The PDK used here is ASAP7 with modified .lib files: the timing, capacitance and power values were changed, while the .lef, .gds and wire RC files are unchanged. All results below are for the modified .lib, and differ from what the original PDK gives.

===== src/rtl/wb_arbiter.sv =====
// Write-back arbiter: round-robin grant of one real result per cycle onto the
// register-file write port; x0 writes are absorbed without consuming the grant.
module wb_arbiter #(
    parameter int DATA_W = 32,
    parameter int REG_W  = 5,
    parameter int CNT_W  = 16
) (
    input  logic                  clock,
    input  logic                  reset,
    input  logic                  flush,
    input  logic [2:0]            req_valid,
    input  logic [3*REG_W-1:0]    req_reg,
    input  logic [3*DATA_W-1:0]   req_data,
    output logic [2:0]            req_ready,
    output logic                  wb_valid,
    output logic [REG_W-1:0]      wb_reg,
    output logic [DATA_W-1:0]     wb_data,
    output logic [1:0]            wb_src,
    output logic [CNT_W-1:0]      conflict_cnt
);

    logic [2:0]        is_real;
    logic [2:0]        is_null;
    logic              granted;
    logic [1:0]        win;
    logic [1:0]        scan_idx;
    logic              contended;

    logic [1:0]        rr_ptr_q, rr_ptr_d;
    logic              wb_valid_q, wb_valid_d;
    logic [REG_W-1:0]  wb_reg_q, wb_reg_d;
    logic [DATA_W-1:0] wb_data_q, wb_data_d;
    logic [1:0]        wb_src_q, wb_src_d;
    logic [CNT_W-1:0]  cnt_q, cnt_d;

    for (genvar i = 0; i < 3; i++) begin : g_dec
        assign is_real[i] = req_valid[i] && (req_reg[i*REG_W +: REG_W] != '0);
        assign is_null[i] = req_valid[i] && (req_reg[i*REG_W +: REG_W] == '0);
    end

    // Scan starting at the pointer, wrapping 2 -> 0; first real request wins.
    always_comb begin
        granted  = 1'b0;
        win      = 2'd0;
        scan_idx = rr_ptr_q;
        for (int k = 0; k < 3; k++) begin
            if (!granted && is_real[scan_idx]) begin
                granted = 1'b1;
                win     = scan_idx;
            end
            scan_idx = (scan_idx == 2'd2) ? 2'd0 : scan_idx + 2'd1;
        end
    end

    always_comb begin
        for (int i = 0; i < 3; i++) begin
            req_ready[i] = !flush && (is_null[i] || (granted && win == 2'(i)));
        end
    end

    assign contended = (is_real[0] && is_real[1]) || (is_real[0] && is_real[2]) ||
                       (is_real[1] && is_real[2]);

    always_comb begin
        rr_ptr_d   = rr_ptr_q;
        wb_valid_d = granted && !flush;
        wb_reg_d   = wb_reg_q;
        wb_data_d  = wb_data_q;
        wb_src_d   = wb_src_q;
        cnt_d      = cnt_q;
        if (granted && !flush) begin
            rr_ptr_d  = (win == 2'd2) ? 2'd0 : win + 2'd1;
            wb_reg_d  = req_reg[win*REG_W +: REG_W];
            wb_data_d = req_data[win*DATA_W +: DATA_W];
            wb_src_d  = win;
        end
        if (!flush && contended && cnt_q != '1) begin
            cnt_d = cnt_q + 1'b1;
        end
    end

    always_ff @(posedge clock or posedge reset) begin
        if (reset) begin
            rr_ptr_q   <= 2'd0;
            wb_valid_q <= 1'b0;
            wb_reg_q   <= '0;
            wb_data_q  <= '0;
            wb_src_q   <= 2'd0;
            cnt_q      <= '0;
        end else begin
            rr_ptr_q   <= rr_ptr_d;
            wb_valid_q <= wb_valid_d;
            wb_reg_q   <= wb_reg_d;
            wb_data_q  <= wb_data_d;
            wb_src_q   <= wb_src_d;
            cnt_q      <= cnt_d;
        end
    end

    assign wb_valid     = wb_valid_q;
    assign wb_reg       = wb_reg_q;
    assign wb_data      = wb_data_q;
    assign wb_src       = wb_src_q;
    assign conflict_cnt = cnt_q;

endmodule


===== config.mk =====
export PLATFORM = asap7
export DESIGN_NAME = wb_arbiter
export DESIGN_NICKNAME = d
export VERILOG_FILES = /design/src/rtl/wb_arbiter.sv
export SDC_FILE = /design/constraint.sdc
export NUM_CORES = 1
export LEC_CHECK = 0
export ABC_AREA = 1
export BC_NLDM_LIB_FILES = /design/modified/asap7sc7p5t_AO_RVT_FF_nldm_211120.lib /design/modified/asap7sc7p5t_INVBUF_RVT_FF_nldm_220122.lib /design/modified/asap7sc7p5t_OA_RVT_FF_nldm_211120.lib /design/modified/asap7sc7p5t_SIMPLE_RVT_FF_nldm_211120.lib /design/modified/asap7sc7p5t_SEQ_RVT_FF_nldm_220123.lib
export BUFFER_PORTS_ARGS = -buffer_cell BUFx4_ASAP7_75t_R
export CORE_MARGIN = 2
export CORE_UTILIZATION = 50
export CORNER = BC
export DETAILED_ROUTE_END_ITERATION = 8
export PLACE_DENSITY = 0.78
export SLEW_MARGIN = 20
export SYNTH_ARGS = -nofsm -noshare
export SYNTH_HDL_FRONTEND = slang
export SYNTH_SLANG_ARGS = --single-unit

===== constraint.sdc =====
# times in ps, capacitances in fF
create_clock -name clock -period 670 [get_ports clock]
set_input_delay 134 -clock clock [delete_from_list [all_inputs] [get_ports clock]]
set_output_delay 134 -clock clock [all_outputs]
set_load 2 [all_outputs]

===== asap7_excerpts/config.mk =====
# From asap7/config.mk (excerpt)
# A value set with ?= is a default, which the design's own settings replace.
export DONT_USE_CELLS          = *x1p*_ASAP7* *xp*_ASAP7*
export DONT_USE_CELLS          += SDF* ICG*
export MIN_ROUTING_LAYER       ?= M2
export MIN_CLK_ROUTING_LAYER   ?= M4
export MAX_ROUTING_LAYER       ?= M7

===== asap7_excerpts/tech.lef =====
# From asap7/lef/asap7_tech_1x_201209.lef (excerpt)
LAYER M1
  TYPE ROUTING ;
  DIRECTION VERTICAL ;
  PITCH 0.036 ;
  WIDTH 0.018 ;
END M1
LAYER M2
  TYPE ROUTING ;
  DIRECTION HORIZONTAL ;
  WIDTH 0.018 ;
  PITCH 0.045 0.036 ;
END M2
LAYER M3
  TYPE ROUTING ;
  DIRECTION VERTICAL ;
  PITCH 0.036 ;
  WIDTH 0.018 ;
END M3
LAYER M4
  TYPE ROUTING ;
  DIRECTION HORIZONTAL ;
  PITCH 0.048 ;
  WIDTH 0.024 ;
END M4
LAYER M5
  TYPE ROUTING ;
  DIRECTION VERTICAL ;
  PITCH 0.048 ;
  WIDTH 0.024 ;
END M5
LAYER M6
  TYPE ROUTING ;
  DIRECTION HORIZONTAL ;
  PITCH 0.064 ;
  WIDTH 0.032 ;
END M6
LAYER M7
  TYPE ROUTING ;
  DIRECTION VERTICAL ;
  PITCH 0.064 ;
  WIDTH 0.032 ;
  TYPE ROUTING ;
  DIRECTION VERTICAL ;
END M7
# From asap7/lef/asap7sc7p5t_28_R_1x_220121a.lef (excerpt)
SITE asap7sc7p5t
  CLASS CORE ;
  SIZE 0.054 BY 0.270 ;
END asap7sc7p5t

===== asap7_excerpts/setRC.tcl =====
# From asap7/setRC.tcl (excerpt)
# kohm/um and fF/um, for estimates until the routed wires are extracted.
set_layer_rc -layer M2 -resistance 4.62311E-02 -capacitance 1.84542E-01
set_layer_rc -layer M3 -resistance 3.63251E-02 -capacitance 1.53955E-01
set_layer_rc -layer M4 -resistance 2.03083E-02 -capacitance 1.89434E-01
set_layer_rc -layer M5 -resistance 1.93005E-02 -capacitance 1.71593E-01
set_layer_rc -layer M6 -resistance 1.18619E-02 -capacitance 1.76146E-01
set_layer_rc -layer M7 -resistance 1.25311E-02 -capacitance 1.47030E-01
set_wire_rc -signal -resistance 3.23151E-02 -capacitance 1.73323E-01
set_wire_rc -clock -resistance 5.13971E-02 -capacitance 1.44549E-01

===== asap7_excerpts/modified/cells.lib =====
/* modified .lib (not the original values) */
/* An excerpt, not the whole library; the values are the modified ones that the flow read. It holds,
   for a selection of cell families, the type with the most instances after synthesis of the first
   run. It also covers part of the worst setup path after synthesis of the first run. Some of that
   path's arcs have their delay table, with only the index points near the path's slews and loads.
   Further tables are examples, with their first few index points only. All files have the units and
   conditions of the first. Everything else is left out. */
/* /design/modified/asap7sc7p5t_AO_RVT_FF_nldm_211120.lib (modified) */
library (asap7sc7p5t_AO_RVT_FF_nldm_211120) {
  delay_model : table_lookup;
  capacitive_load_unit (1,ff);
  leakage_power_unit : "1pW";
  time_unit : "1ps";
  voltage_unit : "1V";
  nom_voltage : 0.77;
  lu_table_template (delay_template_7x7_x1) {
    variable_1 : input_net_transition;
    variable_2 : total_output_net_capacitance;
  }
  power_lut_template (power_template_7x7_x1) {
    variable_1 : input_transition_time;
    variable_2 : total_output_net_capacitance;
  }
  cell (AO21x1_ASAP7_75t_R) {
    area : 0.08748;
    leakage_power () {
      value : 120.562;
    }
    pin (Y) {
      direction : output;
      function : "(A1 * A2) + (B)";
      max_capacitance : 46.08;
      timing () {
        related_pin : "A1";
        timing_sense : positive_unate;
        timing_type : combinational;
        cell_rise (delay_template_7x7_x1) {
          index_1 ("40, 80");
          index_2 ("2.88, 5.76");
          values ( \
            "27.3056, 36.5047", \
            "30.7368, 39.9596" \
          );
        }
      }
      internal_power () {
        related_pin : "B";
        when : "(!A1 * !A2)";
        rise_power (power_template_7x7_x1) {
          index_1 ("5, 10");
          index_2 ("0.72, 1.44, 2.88");
          values ( \
            "0.123317, 0.129119, 0.13415", \
            "0.117396, 0.12217, 0.127377" \
          );
        }
      }
    }
    pin (A1) {
      direction : input;
      capacitance : 0.719209;
      rise_capacitance : 0.719209;
      fall_capacitance : 0.709453;
    }
    pin (A2) {
      direction : input;
      capacitance : 0.735641;
      rise_capacitance : 0.735641;
      fall_capacitance : 0.735441;
    }
    pin (B) {
      direction : input;
      capacitance : 0.735977;
      rise_capacitance : 0.727109;
      fall_capacitance : 0.735977;
    }
  }
  cell (AOI21x1_ASAP7_75t_R) {
    area : 0.11664;
    pin (Y) {
      direction : output;
      function : "(!A1 * !B) + (!A2 * !B)";
      max_capacitance : 23.04;
      timing () {
        related_pin : "A2";
        timing_sense : negative_unate;
        timing_type : combinational;
        cell_rise (delay_template_7x7_x1) {
          index_1 ("10, 20, 40");
          index_2 ("2.88, 5.76");
          values ( \
            "16.9457, 25.5691", \
            "19.7802, 28.4887", \
            "24.167, 33.8937" \
          );
        }
      }
    }
    pin (A1) {
      direction : input;
      capacitance : 1.43816;
      rise_capacitance : 1.419;
      fall_capacitance : 1.43816;
    }
    pin (A2) {
      direction : input;
      capacitance : 1.26413;
      rise_capacitance : 1.26305;
      fall_capacitance : 1.26413;
    }
    pin (B) {
      direction : input;
      capacitance : 1.44028;
      rise_capacitance : 1.44028;
      fall_capacitance : 1.43739;
    }
  }
}
/* /design/modified/asap7sc7p5t_INVBUF_RVT_FF_nldm_220122.lib (modified) */
library (asap7sc7p5t_INVBUF_RVT_FF_nldm_211120) {
  lu_table_template (delay_template_7x7_x1) {
    variable_1 : input_net_transition;
    variable_2 : total_output_net_capacitance;
  }
  cell (BUFx2_ASAP7_75t_R) {
    area : 0.0729;
    leakage_power () {
      value : 113.942;
    }
    pin (Y) {
      direction : output;
      function : "A";
      max_capacitance : 92.16;
    }
    pin (A) {
      direction : input;
      capacitance : 0.565501;
      rise_capacitance : 0.565501;
      fall_capacitance : 0.565172;
    }
  }
  cell (BUFx3_ASAP7_75t_R) {
    area : 0.08748;
    pin (Y) {
      direction : output;
      function : "A";
      max_capacitance : 92.16;
      timing () {
        related_pin : "A";
        timing_sense : positive_unate;
        timing_type : combinational;
        cell_fall (delay_template_7x7_x1) {
          index_1 ("20, 40, 80");
          index_2 ("11.52, 23.04");
          values ( \
            "45.2546, 61.0583", \
            "53.8281, 69.7068", \
            "65.8019, 81.8028" \
          );
        }
      }
    }
    pin (A) {
      direction : input;
      capacitance : 0.679643;
      rise_capacitance : 0.679499;
      fall_capacitance : 0.679643;
    }
  }
  cell (BUFx4f_ASAP7_75t_R) {
    area : 0.11664;
    pin (Y) {
      direction : output;
      function : "A";
      max_capacitance : 184.32;
      timing () {
        related_pin : "A";
        timing_sense : positive_unate;
        timing_type : combinational;
        cell_fall (delay_template_7x7_x1) {
          index_1 ("40, 80, 160");
          index_2 ("11.52, 23.04");
          values ( \
            "49.277, 61.5953", \
            "61.0235, 73.4346", \
            "77.3628, 90.0166" \
          );
        }
      }
    }
    pin (A) {
      direction : input;
      capacitance : 1.06815;
      rise_capacitance : 1.06815;
      fall_capacitance : 1.0676;
    }
  }
  cell (INVx1_ASAP7_75t_R) {
    area : 0.04374;
    leakage_power () {
      value : 37.5086;
    }
    pin (Y) {
      direction : output;
      function : "!A";
      max_capacitance : 46.08;
      timing () {
        related_pin : "A";
        timing_sense : negative_unate;
        timing_type : combinational;
        cell_rise (delay_template_7x7_x1) {
          index_1 ("5, 10, 20");
          index_2 ("0.72, 1.44, 2.88");
          values ( \
            "6.641, 9.16615, 14.1108", \
            "8.53086, 11.3164, 16.2388", \
            "11.2054, 14.9054, 20.7358" \
          );
        }
      }
    }
    pin (A) {
      direction : input;
      capacitance : 0.957202;
      rise_capacitance : 0.957149;
      fall_capacitance : 0.957202;
    }
  }
}
/* /design/modified/asap7sc7p5t_OA_RVT_FF_nldm_211120.lib (modified) */
library (asap7sc7p5t_OA_RVT_FF_nldm_211120) {
  lu_table_template (delay_template_7x7_x1) {
    variable_1 : input_net_transition;
    variable_2 : total_output_net_capacitance;
  }
  cell (OA21x2_ASAP7_75t_R) {
    area : 0.10206;
    pin (Y) {
      direction : output;
      function : "(A1 * B) + (A2 * B)";
      max_capacitance : 92.16;
      timing () {
        related_pin : "A1";
        timing_sense : positive_unate;
        timing_type : combinational;
        cell_fall (delay_template_7x7_x1) {
          index_1 ("20, 40");
          index_2 ("1.44, 2.88, 5.76");
          values ( \
            "29.5719, 33.1822, 39.1541", \
            "34.6471, 38.3746, 44.5351" \
          );
        }
      }
    }
    pin (A1) {
      direction : input;
      capacitance : 0.735845;
      rise_capacitance : 0.726043;
      fall_capacitance : 0.735845;
    }
    pin (A2) {
      direction : input;
      capacitance : 0.771703;
      rise_capacitance : 0.771703;
      fall_capacitance : 0.771621;
    }
    pin (B) {
      direction : input;
      capacitance : 0.757222;
      rise_capacitance : 0.757222;
      fall_capacitance : 0.74881;
    }
  }
  cell (OAI21x1_ASAP7_75t_R) {
    area : 0.11664;
    leakage_power () {
      value : 168.497;
    }
    pin (Y) {
      direction : output;
      function : "(!A1 * !A2) + (!B)";
      max_capacitance : 46.08;
    }
    pin (A1) {
      direction : input;
      capacitance : 1.47466;
      rise_capacitance : 1.47466;
      fall_capacitance : 1.45765;
    }
    pin (A2) {
      direction : input;
      capacitance : 1.28391;
      rise_capacitance : 1.28236;
      fall_capacitance : 1.28391;
    }
    pin (B) {
      direction : input;
      capacitance : 1.64088;
      rise_capacitance : 1.64014;
      fall_capacitance : 1.64088;
    }
  }
}
/* /design/modified/asap7sc7p5t_SIMPLE_RVT_FF_nldm_211120.lib (modified) */
library (asap7sc7p5t_SIMPLE_RVT_FF_nldm_250407) {
  lu_table_template (delay_template_7x7) {
    variable_1 : input_net_transition;
    variable_2 : total_output_net_capacitance;
  }
  power_lut_template (power_template_7x7) {
    variable_1 : input_transition_time;
    variable_2 : total_output_net_capacitance;
  }
  cell (AND2x2_ASAP7_75t_R) {
    area : 0.08748;
    cell_leakage_power : 215.679;
    leakage_power () {
      value : 215.679;
    }
    pin (Y) {
      direction : output;
      function : "(A * B)";
      max_capacitance : 92.16;
      timing () {
        related_pin : "A";
        timing_sense : positive_unate;
        timing_type : combinational;
        cell_rise (delay_template_7x7) {
          index_1 ("5, 10, 20");
          index_2 ("1.44, 2.88, 5.76");
          values ( \
            "19.9373, 23.3512, 29.2401", \
            "21.2681, 24.6787, 30.5599", \
            "23.6431, 27.0718, 32.9703" \
          );
        }
      }
    }
    pin (A) {
      direction : input;
      capacitance : 0.582493;
      rise_capacitance : 0.582493;
      fall_capacitance : 0.570863;
    }
    pin (B) {
      direction : input;
      capacitance : 0.594321;
      rise_capacitance : 0.593423;
      fall_capacitance : 0.594321;
    }
  }
  cell (NAND3x1_ASAP7_75t_R) {
    area : 0.16038;
    cell_leakage_power : 144.095;
    leakage_power () {
      value : 144.095;
    }
    pin (Y) {
      direction : output;
      function : "(!A) + (!B) + (!C)";
      max_capacitance : 46.08;
      timing () {
        related_pin : "A";
        timing_sense : negative_unate;
        timing_type : combinational;
        cell_rise (delay_template_7x7) {
          index_1 ("40, 80");
          index_2 ("1.44, 2.88");
          values ( \
            "28.823, 37.7302", \
            "39.0478, 50.8629" \
          );
        }
      }
      internal_power () {
        related_pin : "C";
        rise_power (power_template_7x7) {
          index_1 ("5, 10");
          index_2 ("0.72, 1.44");
          values ( \
            "1.82319, 1.8267", \
            "1.79422, 1.79749" \
          );
        }
      }
    }
    pin (A) {
      direction : input;
      capacitance : 1.30703;
      rise_capacitance : 1.30297;
      fall_capacitance : 1.30703;
    }
    pin (B) {
      direction : input;
      capacitance : 1.2714;
      rise_capacitance : 1.2714;
      fall_capacitance : 1.23011;
    }
    pin (C) {
      direction : input;
      capacitance : 1.22674;
      rise_capacitance : 1.22674;
      fall_capacitance : 1.18101;
    }
  }
  cell (NOR2x1_ASAP7_75t_R) {
    area : 0.08748;
    cell_leakage_power : 53.6713;
    leakage_power () {
      value : 53.6713;
    }
    pin (Y) {
      direction : output;
      function : "(!A * !B)";
      max_capacitance : 46.08;
    }
    pin (A) {
      direction : input;
      capacitance : 1.44896;
      rise_capacitance : 1.40016;
      fall_capacitance : 1.44896;
    }
    pin (B) {
      direction : input;
      capacitance : 1.46857;
      rise_capacitance : 1.46857;
      fall_capacitance : 1.46597;
    }
  }
  cell (NOR3x1_ASAP7_75t_R) {
    area : 0.16038;
    pin (Y) {
      direction : output;
      function : "(!A * !B * !C)";
      max_capacitance : 46.08;
      timing () {
        related_pin : "C";
        timing_sense : negative_unate;
        timing_type : combinational;
        cell_fall (delay_template_7x7) {
          index_1 ("5, 10, 20");
          index_2 ("1.44, 2.88, 5.76");
          values ( \
            "14.7362, 19.3817, 28.3513", \
            "16.6916, 21.3585, 30.3531", \
            "20.7182, 25.4532, 34.4846" \
          );
        }
      }
    }
    pin (A) {
      direction : input;
      capacitance : 1.90886;
      rise_capacitance : 1.90886;
      fall_capacitance : 1.90259;
    }
    pin (B) {
      direction : input;
      capacitance : 1.85733;
      rise_capacitance : 1.7918;
      fall_capacitance : 1.85733;
    }
    pin (C) {
      direction : input;
      capacitance : 1.80508;
      rise_capacitance : 1.73242;
      fall_capacitance : 1.80508;
    }
  }
  cell (TIEHIx1_ASAP7_75t_R) {
    area : 0.04374;
    cell_leakage_power : 1.66915;
    leakage_power () {
      value : 1.66915;
    }
    pin (H) {
      direction : output;
      function : "1";
    }
  }
  cell (XOR2x2_ASAP7_75t_R) {
    area : 0.16038;
    cell_leakage_power : 276.01;
    leakage_power () {
      value : 276.01;
    }
    pin (Y) {
      direction : output;
      function : "(A * !B) + (!A * B)";
      max_capacitance : 92.16;
      timing () {
        related_pin : "A";
        timing_sense : non_unate;
        timing_type : combinational;
        cell_rise (delay_template_7x7) {
          index_1 ("5, 10");
          index_2 ("1.44, 2.88");
          values ( \
            "28.8692, 32.1002", \
            "30.703, 33.9391" \
          );
        }
      }
    }
    pin (A) {
      direction : input;
      capacitance : 1.23482;
      rise_capacitance : 1.13921;
      fall_capacitance : 1.23482;
    }
    pin (B) {
      direction : input;
      capacitance : 1.34136;
      rise_capacitance : 1.34136;
      fall_capacitance : 1.33325;
    }
  }
}
/* /design/modified/asap7sc7p5t_SEQ_RVT_FF_nldm_220123.lib (modified) */
library (asap7sc7p5t_SEQ_RVT_FF_nldm_220123) {
  lu_table_template (delay_template_7x7) {
    variable_1 : input_net_transition;
    variable_2 : total_output_net_capacitance;
  }
  power_lut_template (passive_power_template_7x1) {
    variable_1 : input_transition_time;
  }
  cell (DFFASRHQNx1_ASAP7_75t_R) {
    area : 0.37908;
    leakage_power () {
      value : 417.569;
    }
    pin (QN) {
      direction : output;
      function : "IQN";
      max_capacitance : 46.08;
      timing () {
        related_pin : "CLK";
        timing_sense : non_unate;
        timing_type : rising_edge;
        cell_rise (delay_template_7x7) {
          index_1 ("5, 10, 20");
          index_2 ("0.72, 1.44, 2.88");
          values ( \
            "40.2689, 44.1186, 50.4729", \
            "41.9203, 45.7811, 52.1384", \
            "44.8718, 48.733, 55.0898" \
          );
        }
      }
    }
    pin (CLK) {
      direction : input;
      capacitance : 0.623908;
      rise_capacitance : 0.623908;
      fall_capacitance : 0.623668;
      internal_power () {
        when : "(!D * !RESETN * !SETN * !QN)";
        rise_power (passive_power_template_7x1) {
          index_1 ("5, 10, 20");
          values ( \
            "0.291015, 0.286804, 0.282726" \
          );
        }
      }
    }
    pin (D) {
      direction : input;
      capacitance : 0.773052;
      rise_capacitance : 0.773052;
      fall_capacitance : 0.769434;
    }
    pin (RESETN) {
      direction : input;
      capacitance : 0.995607;
      rise_capacitance : 0.995607;
      fall_capacitance : 0.992376;
    }
    pin (SETN) {
      direction : input;
      capacitance : 1.44393;
      rise_capacitance : 1.44102;
      fall_capacitance : 1.44393;
    }
    ff (IQN,IQNN) {
      clear : "!SETN";
      clocked_on : "CLK";
      next_state : "!D";
      preset : "!RESETN";
    }
  }
}

The following results are with the modified .lib, not the original.
# Cells and area after synthesis of the first run, for the excerpt's cell types
[synth_cell_usage]
columns = ["cell", "n", "total_area_um2"]
rows = [
  ["INVx1", 142, 6.211],
  ["AO21x1", 84, 7.348],
  ["DFFASRHQNx1", 57, 21.608],
  ["NOR2x1", 50, 4.374],
  ["AOI21x1", 49, 5.715],
  ["NAND3x1", 40, 6.415],
  ["BUFx2", 19, 1.385],
  ["AND2x2", 9, 0.787],
  ["XOR2x2", 8, 1.283],
  ["BUFx3", 5, 0.437],
  ["NOR3x1", 3, 0.481],
  ["BUFx4f", 3, 0.350],
  ["OAI21x1", 2, 0.233],
  ["OA21x2", 2, 0.204],
  ["TIEHIx1", 1, 0.044],
  ["types not in the excerpt (10)", 43, 5.088],
  ["all cells", 517, 61.965],
]

# Worst setup path after synthesis of the first run, arc by arc
# OpenSTA, ideal clock, no wires.
[synth_launch]
path_kind = "input to output"
port_arrival_ps = 134.0
[synth_path_arcs]
columns = ["cell", "arc", "edges", "in_slew_ps", "output_load_fF", "arc_delay_ps"]
rows = [
  ["NOR3x1", "C to Y", "rise to fall", 0.0, 3.96, 20.8],
  ["AOI21x1", "A2 to Y", "fall to rise", 36.2, 4.24, 27.8],
  ["AO21x1", "A1 to Y", "rise to rise", 40.7, 3.55, 29.5],
  ["AOI211x1", "A2 to Y", "rise to fall", 28.8, 2.57, 31.0],
  ["NAND3x1", "A to Y", "fall to rise", 42.0, 2.63, 36.8],
  ["NAND2x1", "B to Y", "rise to fall", 43.1, 1.24, 18.3],
  ["BUFx3", "A to Y", "fall to fall", 24.7, 12.25, 48.3],
  ["BUFx4f", "A to Y", "fall to fall", 40.7, 12.11, 50.1],
  ["OA21x2", "A1 to Y", "fall to fall", 33.4, 2.00, 34.4],
]
[synth_capture]
arrival_ps = 431.0
required_ps = 536.0
slack_ps = 105.0

The following results are with the modified .lib, not the original.
==> results by group, run 1 <==
Route
  • Via density per instance: 6.14
  • DR WL M3: 731 microns
  • Post-DRT Antenna Nets: 0
  • Final WL: 1.66 mm
  • M4 WL post-DR: 210 microns
  • DRC viols: 0
  • M2 WL: 536 microns
  • Via Count: 5090
  • Routed len/inst: 2.00 microns
  • Router iterations before antenna repair: 4
  • Iteration-0 DRC Markers: 115

Floorplanning
  • Die area: 229 sq um
  • Site Rows: 40
  • Starting Density: 51.8%
  • Core area: 120 sq um
  • Die Y: 15.1 microns
  • Die X: 15.1 microns
  • Num ports: 176

Placement
  • Cells after DPL: 811
  • Final HPWL DP: 1.36 mm
  • Number of buffers added on ports: 175
  • Placed cell area: 83.7 sq um
  • Placement Setup Slack: 101 ps
  • Routability Congestion: 0.584

Worst setup path
  • Startpoint class of the critical path: register
  • Reg2Reg Setup Slack: 178 ps
  • Critical Path AT: 457 ps
  • Reg2reg start: wb_src[0]
  • Endpoint type of the worst setup path: primary output
  • Worst-path fanout max: 8
  • Worst setup path category: reg -> out
  • Crit path from: wb_src[0]
  • R2R depth: 11
  • Req. time, crit path: 536 ps

STA
  • Pins Over Slew Limit: 0
  • Unrepaired setup endpoints after global routing: false
  • Setup_tns: 0 ps
  • Worst rel slew slack: 33.5%
  • Hold Vio Cnt, Final: 0
  • Achievable Freq: 1690 MHz
  • Final setup violation count: 0
  • Tcrit/Tclk final: 88.2%
  • Worst setup margin: 79.2 ps
  • Setup Skew: 4.69 ps
  • Min Tclk post-route: 591 ps
  • Worst-Margin Slew: 213 ps

Yosys
  • Avg Inst Size Synth: 0.120 sq um
  • Netlist cell types: 25
  • Sequential area share after synthesis: 34.9%
  • Mapped Cells: 517
  • Cell area after synthesis: 62.0 sq um
  • Largest area contributor in the netlist: DFFASRHQNx1
  • Warnings, synthesis: 1
  • Yosys top cell area share: 34.9%
  • Main area contributors after synthesis: DFFASRHQNx1 35%, AO21x1 12%, NAND3x1 10%
  • Synth async-reset ratio: 100%
  • Register bit total from synthesis: 57
  • Synth Flop Type: DFFASRHQNx1

Cells and area
  • Largest register FFs: 32
  • Inserted Diodes: 0
  • Post-Layout Cell Count: 829
  • Share of layout cells above drive strength 1: 31.1%
  • Fill cell count: 644
  • Design area: 86.1 sq um
  • P&R area growth vs syn: 38.9%
  • Area of the multi-input gates: 31.9 sq um
  • Seq. cell area: 21.6 sq um
  • Layout Nets: 861

Power
  • P per Cell Area: 11100 mW/mm^2
  • Leak: 67.2 nW
  • VDD IR max: 4.40 mV
  • PnR Total Power: 0.959 mW
  • Register share of total power: 24.1%
  • Net switching power: 0.439 mW
  • Comb power frac: 65.1%
  • Switching share of power: 45.8%
  • Clock share of power: 10.8%
  • Int Pwr: 0.520 mW

CTS
  • Post-CTS Setup Repair Bufs: 0
  • Bufs on Longest Clock Path: 2
  • Clock latency on the worst-skew pair: 84 ps
  • Worst-path clk slew: 28 ps
  • Root Driver: BUFx4
  • Hold buffers post-CTS: 0
  • TritonCTS clock tree: built
  • Clock sinks: 57
  • TritonCTS buffer count: 9
  • Post-CTS Resized: 0
  • # H-tree levels: 3

Worst hold path
  • Hold path depth: 1
  • Hold Crit Class: reg -> reg
  • Hold Path Origin: conflict_cnt[12]

Global route
  • First-pass GRT wire length: 2.61 mm
  • Vias in the first global route: 5029
  • Total track usage: 8.87%
  • GR Overflow Total: 0
  • Pin count of the biggest net entering global routing: 43

Run status
  • Status: finished clean

Flow run
  • Max Cap Viol: 0
==> layer usage <==
layer  up-vias  part of all wire (%)  GRT usage (%)
M1        2000                     -              -
M2        2639                    32           17.0
M3         332                    44           16.1
M4         119                    13           5.29
M5           0                    11           5.70
M6           0                     0              0
M7           -                     0              0
==> kinds of logic after synthesis <==
family	share of synthesized area, %
xor gates and xnor gates	2.07
DFF	34.9
and+or+nand+nor	23.9
other	0.0706
AOI/OAI and AO/OA	25.1
buffers and inverters	14.0
==> Yosys cell counts, types with 2 or more instances <==
| cell type | count |
|---|---|
| INVx1 | 142 |
| AO21x1 | 84 |
| DFFASRHQNx1 | 57 |
| NOR2x1 | 50 |
| AOI21x1 | 49 |
| NAND3x1 | 40 |
| BUFx2 | 19 |
| NAND2x1 | 13 |
| AND2x2 | 9 |
| AND3x1 | 8 |
| XOR2x2 | 8 |
| AOI211x1 | 7 |
| AND4x1 | 5 |
| BUFx3 | 5 |
| AO31x2 | 3 |
| BUFx4f | 3 |
| NOR3x1 | 3 |
| INVx2 | 2 |
| NAND2x2 | 2 |
| OA21x2 | 2 |
| OAI21x1 | 2 |
==> power groups by stage <==
stage	clock network [mW]	logic (mW)	registers, mW
5_1_grt	0.110	0.654	0.235
2_1_floorplan	0	0.473	0.224
3_3_place_gp	0	0.617	0.234
4_1_cts	0.105	0.624	0.231
3_5_place_dp	0	0.622	0.235
6_report	0.104	0.624	0.231
==> metrics by stage <==
stage               hold WS, ps  utilization, %
floorplan                  45.4               -
global placement           46.5            69.6
detailed placement         46.9            70.0
CTS                        46.9            71.4
global route               48.3            72.0
finish                     46.6            72.0
==> worst max-delay path, cell delays in order (launching register included) <==
cell and delay (ps):
DFFASRHQNx1 78, NAND2x1 54, INVx1 29, AOI22x1 27, AOI211x1 37, NAND3x2 46
AND3x1 45, AO21x1 19, BUFx4 34
==> final timing paths <==
kind | endpoint
worst max-delay path | req_ready[0]
worst min-delay path | conflict_cnt[12]
worst max register to register | wb_data[7]
worst min register to register | conflict_cnt[12]
max in group asynchronous | wb_data[25]
min in group asynchronous | wb_data[17]
==> final cells by class <==
class / instances / share of cell area (%)
tap: 80 / 2.71
timing repair buffer: 188 / 22.9
multi-input combinational: 287 / 37.0
clock buffer: 14 / 1.86
inverter: 144 / 7.37
clock inverter: 2 / 0.136
tie: 57 / 2.90
sequential: 57 / 25.1
==> placed cells by master (no fill, tap or decap), types with 5 or more instances in the layout <==
| master | Yosys | final |
|---|---|---|
| BUFx3 | 5 | 7 |
| AO21x1 | 84 | 84 |
| BUFx4 | 0 | 185 |
| NAND2x1 | 13 | 12 |
| AND2x2 | 9 | 9 |
| NOR2x1 | 50 | 50 |
| DFFASRHQNx1 | 57 | 57 |
| XOR2x2 | 8 | 8 |
| BUFx6f | 1 | 8 |
| TIEHIx1 | 1 | 57 |
| AOI21x1 | 49 | 49 |
| NAND3x1 | 40 | 39 |
| AND4x1 | 5 | 5 |
| INVx1 | 142 | 141 |
| INVx2 | 2 | 5 |
| AND3x1 | 8 | 8 |
| AOI211x1 | 7 | 7 |
No activity file was read; power rests on OpenSTA's default activity.
==> inputs of run 2 (changes only) <==
--- a/config.mk
+++ b/config.mk
@@ -12,6 +12,7 @@
 export CORE_UTILIZATION = 50
 export CORNER = BC
 export DETAILED_ROUTE_END_ITERATION = 8
+export MAX_ROUTING_LAYER = M5
 export PLACE_DENSITY = 0.78
 export SLEW_MARGIN = 20
 export SYNTH_ARGS = -nofsm -noshare
The following results are with the modified .lib, not the original.
==> results by group, run 2 (same netlist as run 1, synthesis figures left out) <==
Floorplanning
  • Die Y: 15.1 microns (unchanged)
  • Site Rows: 40 (unchanged)
  • Core area: 120 sq um (unchanged)
  • Starting Density: 51.8% (unchanged)
  • Die area: 229 sq um (unchanged)
  • Die X: 15.1 microns (unchanged)
  • Num ports: 176 (unchanged)

Worst setup path
  • Reg2reg start: wb_src[0] (unchanged)
  • Startpoint class of the critical path: register (unchanged)
  • Critical Path AT: 459 ps (was 457 ps)
  • Crit path from: wb_src[0] (unchanged)
  • Reg2Reg Setup Slack: 200 ps (was 178 ps)
  • Endpoint type of the worst setup path: primary output (unchanged)
  • Worst-path fanout max: 8 (unchanged)
  • Delay of the slowest critical-path stage: 78 ps (about the same)
  • Worst setup path category: reg -> out (unchanged)
  • Req. time, crit path: 536 ps (about the same)
  • Slowest CP cell: DFFASRHQNx1 (unchanged)
  • Critical-path cell list: NAND2x1 > INVx1 > AOI22x1 > AOI211x1 > NAND3x2 > AND3x1 > AO21x1 > BUFx4 (unchanged)

STA
  • Pins Over Slew Limit: 0 (unchanged)
  • Min Tclk post-route: 593 ps (was 591 ps)
  • Unrepaired setup endpoints after global routing: false (unchanged)
  • Worst rel slew slack: 32.8% (was 33.5%)
  • Hold Vio Cnt, Final: 0 (unchanged)
  • Hold WS: 46.7 ps (was 46.6 ps)
  • Tcrit/Tclk final: 88.5% (was 88.2%)
  • Final setup violation count: 0 (unchanged)
  • Worst-Margin Slew: 215 ps (was 213 ps)
  • Achievable Freq: 1690 MHz (about the same)
  • Setup Skew: 4.18 ps (was 4.69 ps)
  • Setup_tns: 0 ps (unchanged)

Route
  • Router iterations before antenna repair: 3 (was 4)
  • DRC viols: 0 (unchanged)
  • Routed len/inst: 1.99 microns (was 2.00 microns)
  • Via density per instance: 6.16 (was 6.14)
  • Iteration-0 DRC Markers: 107 (was 115)
  • DR WL M3: 707 microns (was 731 microns)
  • Post-DRT Antenna Nets: 0 (unchanged)
  • M2 WL: 540 microns (was 536 microns)
  • M4 WL post-DR: 209 microns (was 210 microns)
  • Via Count: 5105 (was 5090)
  • Final WL: 1.65 mm (was 1.66 mm)

Placement
  • Number of buffers added on ports: 175 (unchanged)
  • Final HPWL DP: 1.36 mm (about the same)
  • Routability Congestion: 0.650 (was 0.584)

Worst hold path
  • Hold Crit Class: reg -> reg (unchanged)
  • Hold Path Origin: conflict_cnt[12] (unchanged)

CTS
  • Post-CTS Resized: 0 (unchanged)
  • TritonCTS buffer count: 9 (unchanged)
  • Root Driver: BUFx4 (unchanged)
  • Worst-path clk slew: 28 ps (about the same)
  • Post-CTS Setup Repair Bufs: 0 (unchanged)
  • Hold buffers post-CTS: 0 (unchanged)
  • Bufs on Longest Clock Path: 2 (unchanged)
  • Clock latency on the worst-skew pair: 83 ps (was 84 ps)
  • # H-tree levels: 3 (unchanged)
  • Clock sinks: 57 (unchanged)
  • TritonCTS clock tree: built (unchanged)

Cells and area
  • Most frequent cells in the layout: 186 x BUFx4, 141 x INVx1, 84 x AO21x1, 57 x DFFASRHQNx1, 57 x TIEHIx1 (was 185 x BUFx4, 141 x INVx1, 84 x AO21x1, 57 x DFFASRHQNx1, 57 x TIEHIx1)
  • Largest register FFs: 32 (unchanged)
  • Fin util: 71.9% (was 72.0%)
  • Layout Nets: 861 (unchanged)
  • Fill cell count: 662 (was 644)
  • Commonest non-fill, non-tap cell in the layout: BUFx4 (unchanged)
  • Share of layout cells above drive strength 1: 31.1% (unchanged)
  • Inserted Diodes: 0 (unchanged)
  • Area of the multi-input gates: 31.9 sq um (unchanged)
  • P&R area growth vs syn: 38.7% (was 38.9%)
  • Seq. cell area: 21.6 sq um (unchanged)

Power
  • VDD IR max: 4.66 mV (was 4.40 mV)
  • PnR Total Power: 0.957 mW (was 0.959 mW)
  • Leak: 67.0 nW (was 67.2 nW)
  • P per Cell Area: 11100 mW/mm^2 (about the same)

Flow run
  • Max Cap Viol: 0 (unchanged)

Global route
  • First-pass GRT wire length: 2.60 mm (was 2.61 mm)
  • Vias in the first global route: 5041 (was 5029)
  • Pin count of the biggest net entering global routing: 40 (was 43)
  • Total track usage: 11.5% (was 8.87%)
  • GR Overflow Total: 0 (unchanged)

Run status
  • Status: finished clean (unchanged)
-- run 2: layout make-up --
type | instances | area share, %
clock buffer | 13 | 1.65
clock inverter | 3 | 0.204
inverter | 144 | 7.38
multi-input combinational | 287 | 37.1
sequential | 57 | 25.1
tap | 80 | 2.72
tie | 57 | 2.90
timing repair buffer | 188 | 22.9
-- run 2: metal layers --
layer	track usage [%]	part of all wire [%]	vias up
M6	-	0	0
M4	4.77	13	122
M1	-	-	2000
M3	15.7	43	335
M2	17.4	33	2648
M5	6.21	12	0
M7	-	0	-
-- run 2: power breakdown --
group	internal, mW	switching (mW)
registers	0.175	0.0566
logic	0.298	0.329
clock network	0.0436	0.0548
-- run 2: worst max-delay path: cells and delay by family (launching register included) --
kind	cells	cell delay (ps)
buffers and inverters	2	63
flip-flops	1	78
AND/OR/NAND/NOR	3	147
AO/OA/AOI/OAI	3	84
-- run 2: path summary, 6_finish.rpt --
path,end,depth (start not counted)
min in group asynchronous,wb_data[17],2
setup reg to reg,wb_data[25],9
hold / removal,conflict_cnt[12],1
max in group asynchronous,conflict_cnt[4],3
hold reg to reg,conflict_cnt[12],1
setup / recovery,req_ready[0],8
-- run 2: through the flow --
step,cells,area (sq um),setup WS (ps)
5_1_grt,829,85.9,59.3
6_report,829,85.9,77.1
2_1_floorplan,573,64.4,105
3_5_place_dp,811,83.7,98.6
4_1_cts,827,85.3,76.6
3_3_place_gp,808,83.3,104
==> inputs of run 3 (changes only) <==
--- a/config.mk
+++ b/config.mk
@@ -9,11 +9,11 @@
 export BC_NLDM_LIB_FILES = /design/modified/asap7sc7p5t_AO_RVT_FF_nldm_211120.lib /design/modified/asap7sc7p5t_INVBUF_RVT_FF_nldm_220122.lib /design/modified/asap7sc7p5t_OA_RVT_FF_nldm_211120.lib /design/modified/asap7sc7p5t_SIMPLE_RVT_FF_nldm_211120.lib /design/modified/asap7sc7p5t_SEQ_RVT_FF_nldm_220123.lib
 export BUFFER_PORTS_ARGS = -buffer_cell BUFx4_ASAP7_75t_R
 export CORE_MARGIN = 2
-export CORE_UTILIZATION = 50
+export CORE_UTILIZATION = 47
 export CORNER = BC
 export DETAILED_ROUTE_END_ITERATION = 8
 export MAX_ROUTING_LAYER = M5
-export PLACE_DENSITY = 0.78
+export PLACE_DENSITY = 0.77
 export SLEW_MARGIN = 20
 export SYNTH_ARGS = -nofsm -noshare
 export SYNTH_HDL_FRONTEND = slang
==> constraint.sdc (replaced) <==
# times in ps, capacitances in fF
create_clock -name clock -period 520 [get_ports clock]
set_input_delay 104 -clock clock [delete_from_list [all_inputs] [get_ports clock]]
set_output_delay 104 -clock clock [all_outputs]
set_load 2 [all_outputs]
The following results are with the modified .lib, not the original.
==> results by group, run 3 (same netlist as run 1, synthesis figures left out) <==
Worst setup path
  • Critical Path AT: 412 ps (was 459 ps)
  • Reg2reg start: wb_src[0] (unchanged)
  • Endpoint type of the worst setup path: primary output (unchanged)
  • Worst-path fanout max: 5 (was 8)
  • Slowest CP cell: DFFASRHQNx1 (unchanged)
  • Startpoint class of the critical path: register (unchanged)
  • Critical-path cell list: NAND2x2 > INVx1 > AOI22x1 > AOI211x1 > NAND3x2 > AND3x4 > AO21x1 > BUFx6f (was NAND2x1 > INVx1 > AOI22x1 > AOI211x1 > NAND3x2 > AND3x1 > AO21x1 > BUFx4)
  • R2R depth: 10 (was 9)
  • Reg2Reg Setup Slack: 48 ps (was 200 ps)
  • Worst setup path category: reg -> out (unchanged)
  • Req. time, crit path: 416 ps (was 536 ps)
  • Critical R2R Capture: wb_data[18] (was wb_data[25])
  • Delay of the slowest critical-path stage: 71 ps (was 78 ps)

STA
  • Hold Vio Cnt, Final: 0 (unchanged)
  • Setup Skew: 4.95 ps (was 4.18 ps)
  • Setup_tns: 0 ps (unchanged)
  • Final setup violation count: 0 (unchanged)
  • Hold WS: 46.5 ps (was 46.7 ps)
  • Tcrit/Tclk final: 99.2%
  • Min Tclk post-route: 516 ps
  • Worst-Margin Slew: 242 ps (was 215 ps)
  • Pins Over Slew Limit: 0 (unchanged)
  • Worst rel slew slack: 24.3% (was 32.8%)
  • Achievable Freq: 1940 MHz
  • Unrepaired setup endpoints after global routing: true (was false)

Power
  • VDD IR max: 5.27 mV (was 4.66 mV)
  • Register share of total power: 23.0% (was 24.2%)
  • Leak: 67.9 nW (was 67.0 nW)
  • P per Cell Area: 14800 mW/mm^2 (was 11100 mW/mm^2)
  • Comb power frac: 64.0% (was 65.5%)
  • Switching share of power: 45.2% (was 46.0%)
  • PnR Total Power: 1.28 mW (was 0.957 mW)
  • Clock share of power: 13.0% (was 10.3%)
  • Net switching power: 0.579 mW (was 0.440 mW)
  • Int Pwr: 0.702 mW (was 0.517 mW)

Route
  • Post-DRT Antenna Nets: 0 (unchanged)
  • Routed len/inst: 2.06 microns (was 1.99 microns)
  • Router iterations before antenna repair: 3 (unchanged)
  • Via Count: 5227 (was 5105)
  • Iteration-0 DRC Markers: 109 (was 107)
  • Via density per instance: 6.27 (was 6.16)
  • Final WL: 1.72 mm (was 1.65 mm)
  • DRC viols: 0 (unchanged)

CTS
  • Bufs on Longest Clock Path: 2 (unchanged)
  • TritonCTS buffer count: 9 (unchanged)
  • TritonCTS clock tree: built (unchanged)
  • Root Driver: BUFx4 (unchanged)
  • Clock sinks: 57 (unchanged)
  • Clock latency on the worst-skew pair: 87 ps (was 83 ps)
  • # H-tree levels: 3 (unchanged)
  • Hold buffers post-CTS: 0 (unchanged)
  • Worst-path clk slew: 30 ps (was 28 ps)

Cells and area
  • Layout Nets: 864 (was 861)
  • Inserted Diodes: 0 (unchanged)
  • Share of layout cells above drive strength 1: 31.6% (was 31.1%)
  • Largest register FFs: 32 (unchanged)
  • P&R area growth vs syn: 39.9% (was 38.7%)
  • Most frequent cells in the layout: 183 x BUFx4, 141 x INVx1, 84 x AO21x1, 57 x DFFASRHQNx1, 57 x TIEHIx1 (was 186 x BUFx4, 141 x INVx1, 84 x AO21x1, 57 x DFFASRHQNx1, 57 x TIEHIx1)
  • Commonest non-fill, non-tap cell in the layout: BUFx4 (unchanged)

Placement
  • Routability Congestion: 0.648 (was 0.650)
  • Number of buffers added on ports: 175 (unchanged)
  • Final HPWL DP: 1.37 mm (was 1.36 mm)

Run status
  • Status: finished clean (unchanged)

Worst hold path
  • Hold Crit Class: reg -> reg (unchanged)
  • Hold path depth: 1 (unchanged)
  • Worst Hold Path EP: conflict_cnt[12] (unchanged)
  • Hold Path Origin: conflict_cnt[12] (unchanged)

Global route
  • Total track usage: 11.2% (was 11.5%)
  • GR Overflow Total: 0 (unchanged)
  • Pin count of the biggest net entering global routing: 39 (was 40)
  • Vias in the first global route: 5113 (was 5041)
  • First-pass GRT wire length: 2.64 mm (was 2.60 mm)

Floorplanning
  • Die area: 240 sq um (was 229 sq um)
  • Die Y: 15.5 microns (was 15.1 microns)
  • Core area: 126 sq um (was 120 sq um)
  • Site Rows: 41 (was 40)
  • Num ports: 176 (unchanged)
  • Die X: 15.5 microns (was 15.1 microns)
  • Starting Density: 49.1% (was 51.8%)

Flow run
  • Max Cap Viol: 0 (unchanged)
[run 3: repair_timing]
action                     CTS  global route
cloned                       0             0
gates resized for setup      1             5
setup endpoints to repair    2             1
pin swaps                    0             8
setup buffers                2             3
[run 3: power by group through the flow]
stage	Clock (mW)	Sequential [mW]	Combinational, mW
floorplan	0	0.288	0.609
global placement	0	0.299	0.793
detailed placement	0	0.301	0.799
CTS	0.168	0.294	0.810
global route	0.174	0.298	0.854
finish	0.167	0.294	0.820
[run 3: routing by layer]
layer  track usage (%)  vias to the layer above  part of all wire [%]  wire length [microns]
M1                   -                     2006                     -                      -
M2                17.1                     2714                    34                    581
M3                16.1                      385                    45                    766
M4                5.21                      122                    14                    241
M5                4.00                        0                   7.3                    125
M6                   -                        0                     0                      0
M7                   -                        -                     0                      0
[run 3: worst max-delay path by stage]
stage / endpoint / slack [ps] / start / depth (start not counted)
2_1_floorplan: req_ready[1] / 15 / req_reg[10] / 9
3_3_place_gp: req_ready[0] / 23 / req_reg[10] / 9
3_5_place_dp: req_ready[0] / 21 / req_reg[10] / 9
4_1_cts: req_ready[0] / 0.2 / rr_ptr_q[0] / 9
5_1_grt: req_ready[0] / -5 / wb_src[0] / 8
6_report: req_ready[0] / 4 / wb_src[0] / 8
[run 3: layout make-up]
class	instances	area, sq um
fill	703	39.5
multi-input combinational	287	32.0
sequential	57	21.6
timing repair buffer	191	19.6
inverter	144	6.34
tie	57	2.49
tap	82	2.39
clock buffer	14	2.13
clock inverter	2	0.131
[run 3: critical path, delay by kind of cell, from the launching register on]
kind                   cells  cell delay, ps
buffers and inverters      2              49
AO/OA/AOI/OAI              3              83
flip-flops                 1              70
AND/OR/NAND/NOR            3             122
[run 3: through the flow]
step / setup WS [ps] / util [%] / std cells / cell area [sq um]
floorplan: 15.0 / - / 573 / 64.4
global placement: 23.3 / 66.4 / 813 / 83.7
global route: -5.43 / 68.7 / 834 / 86.7
CTS: 0.163 / 68.4 / 831 / 86.2
detailed placement: 20.6 / 66.4 / 813 / 83.7
finish: 4.41 / 68.7 / 834 / 86.7
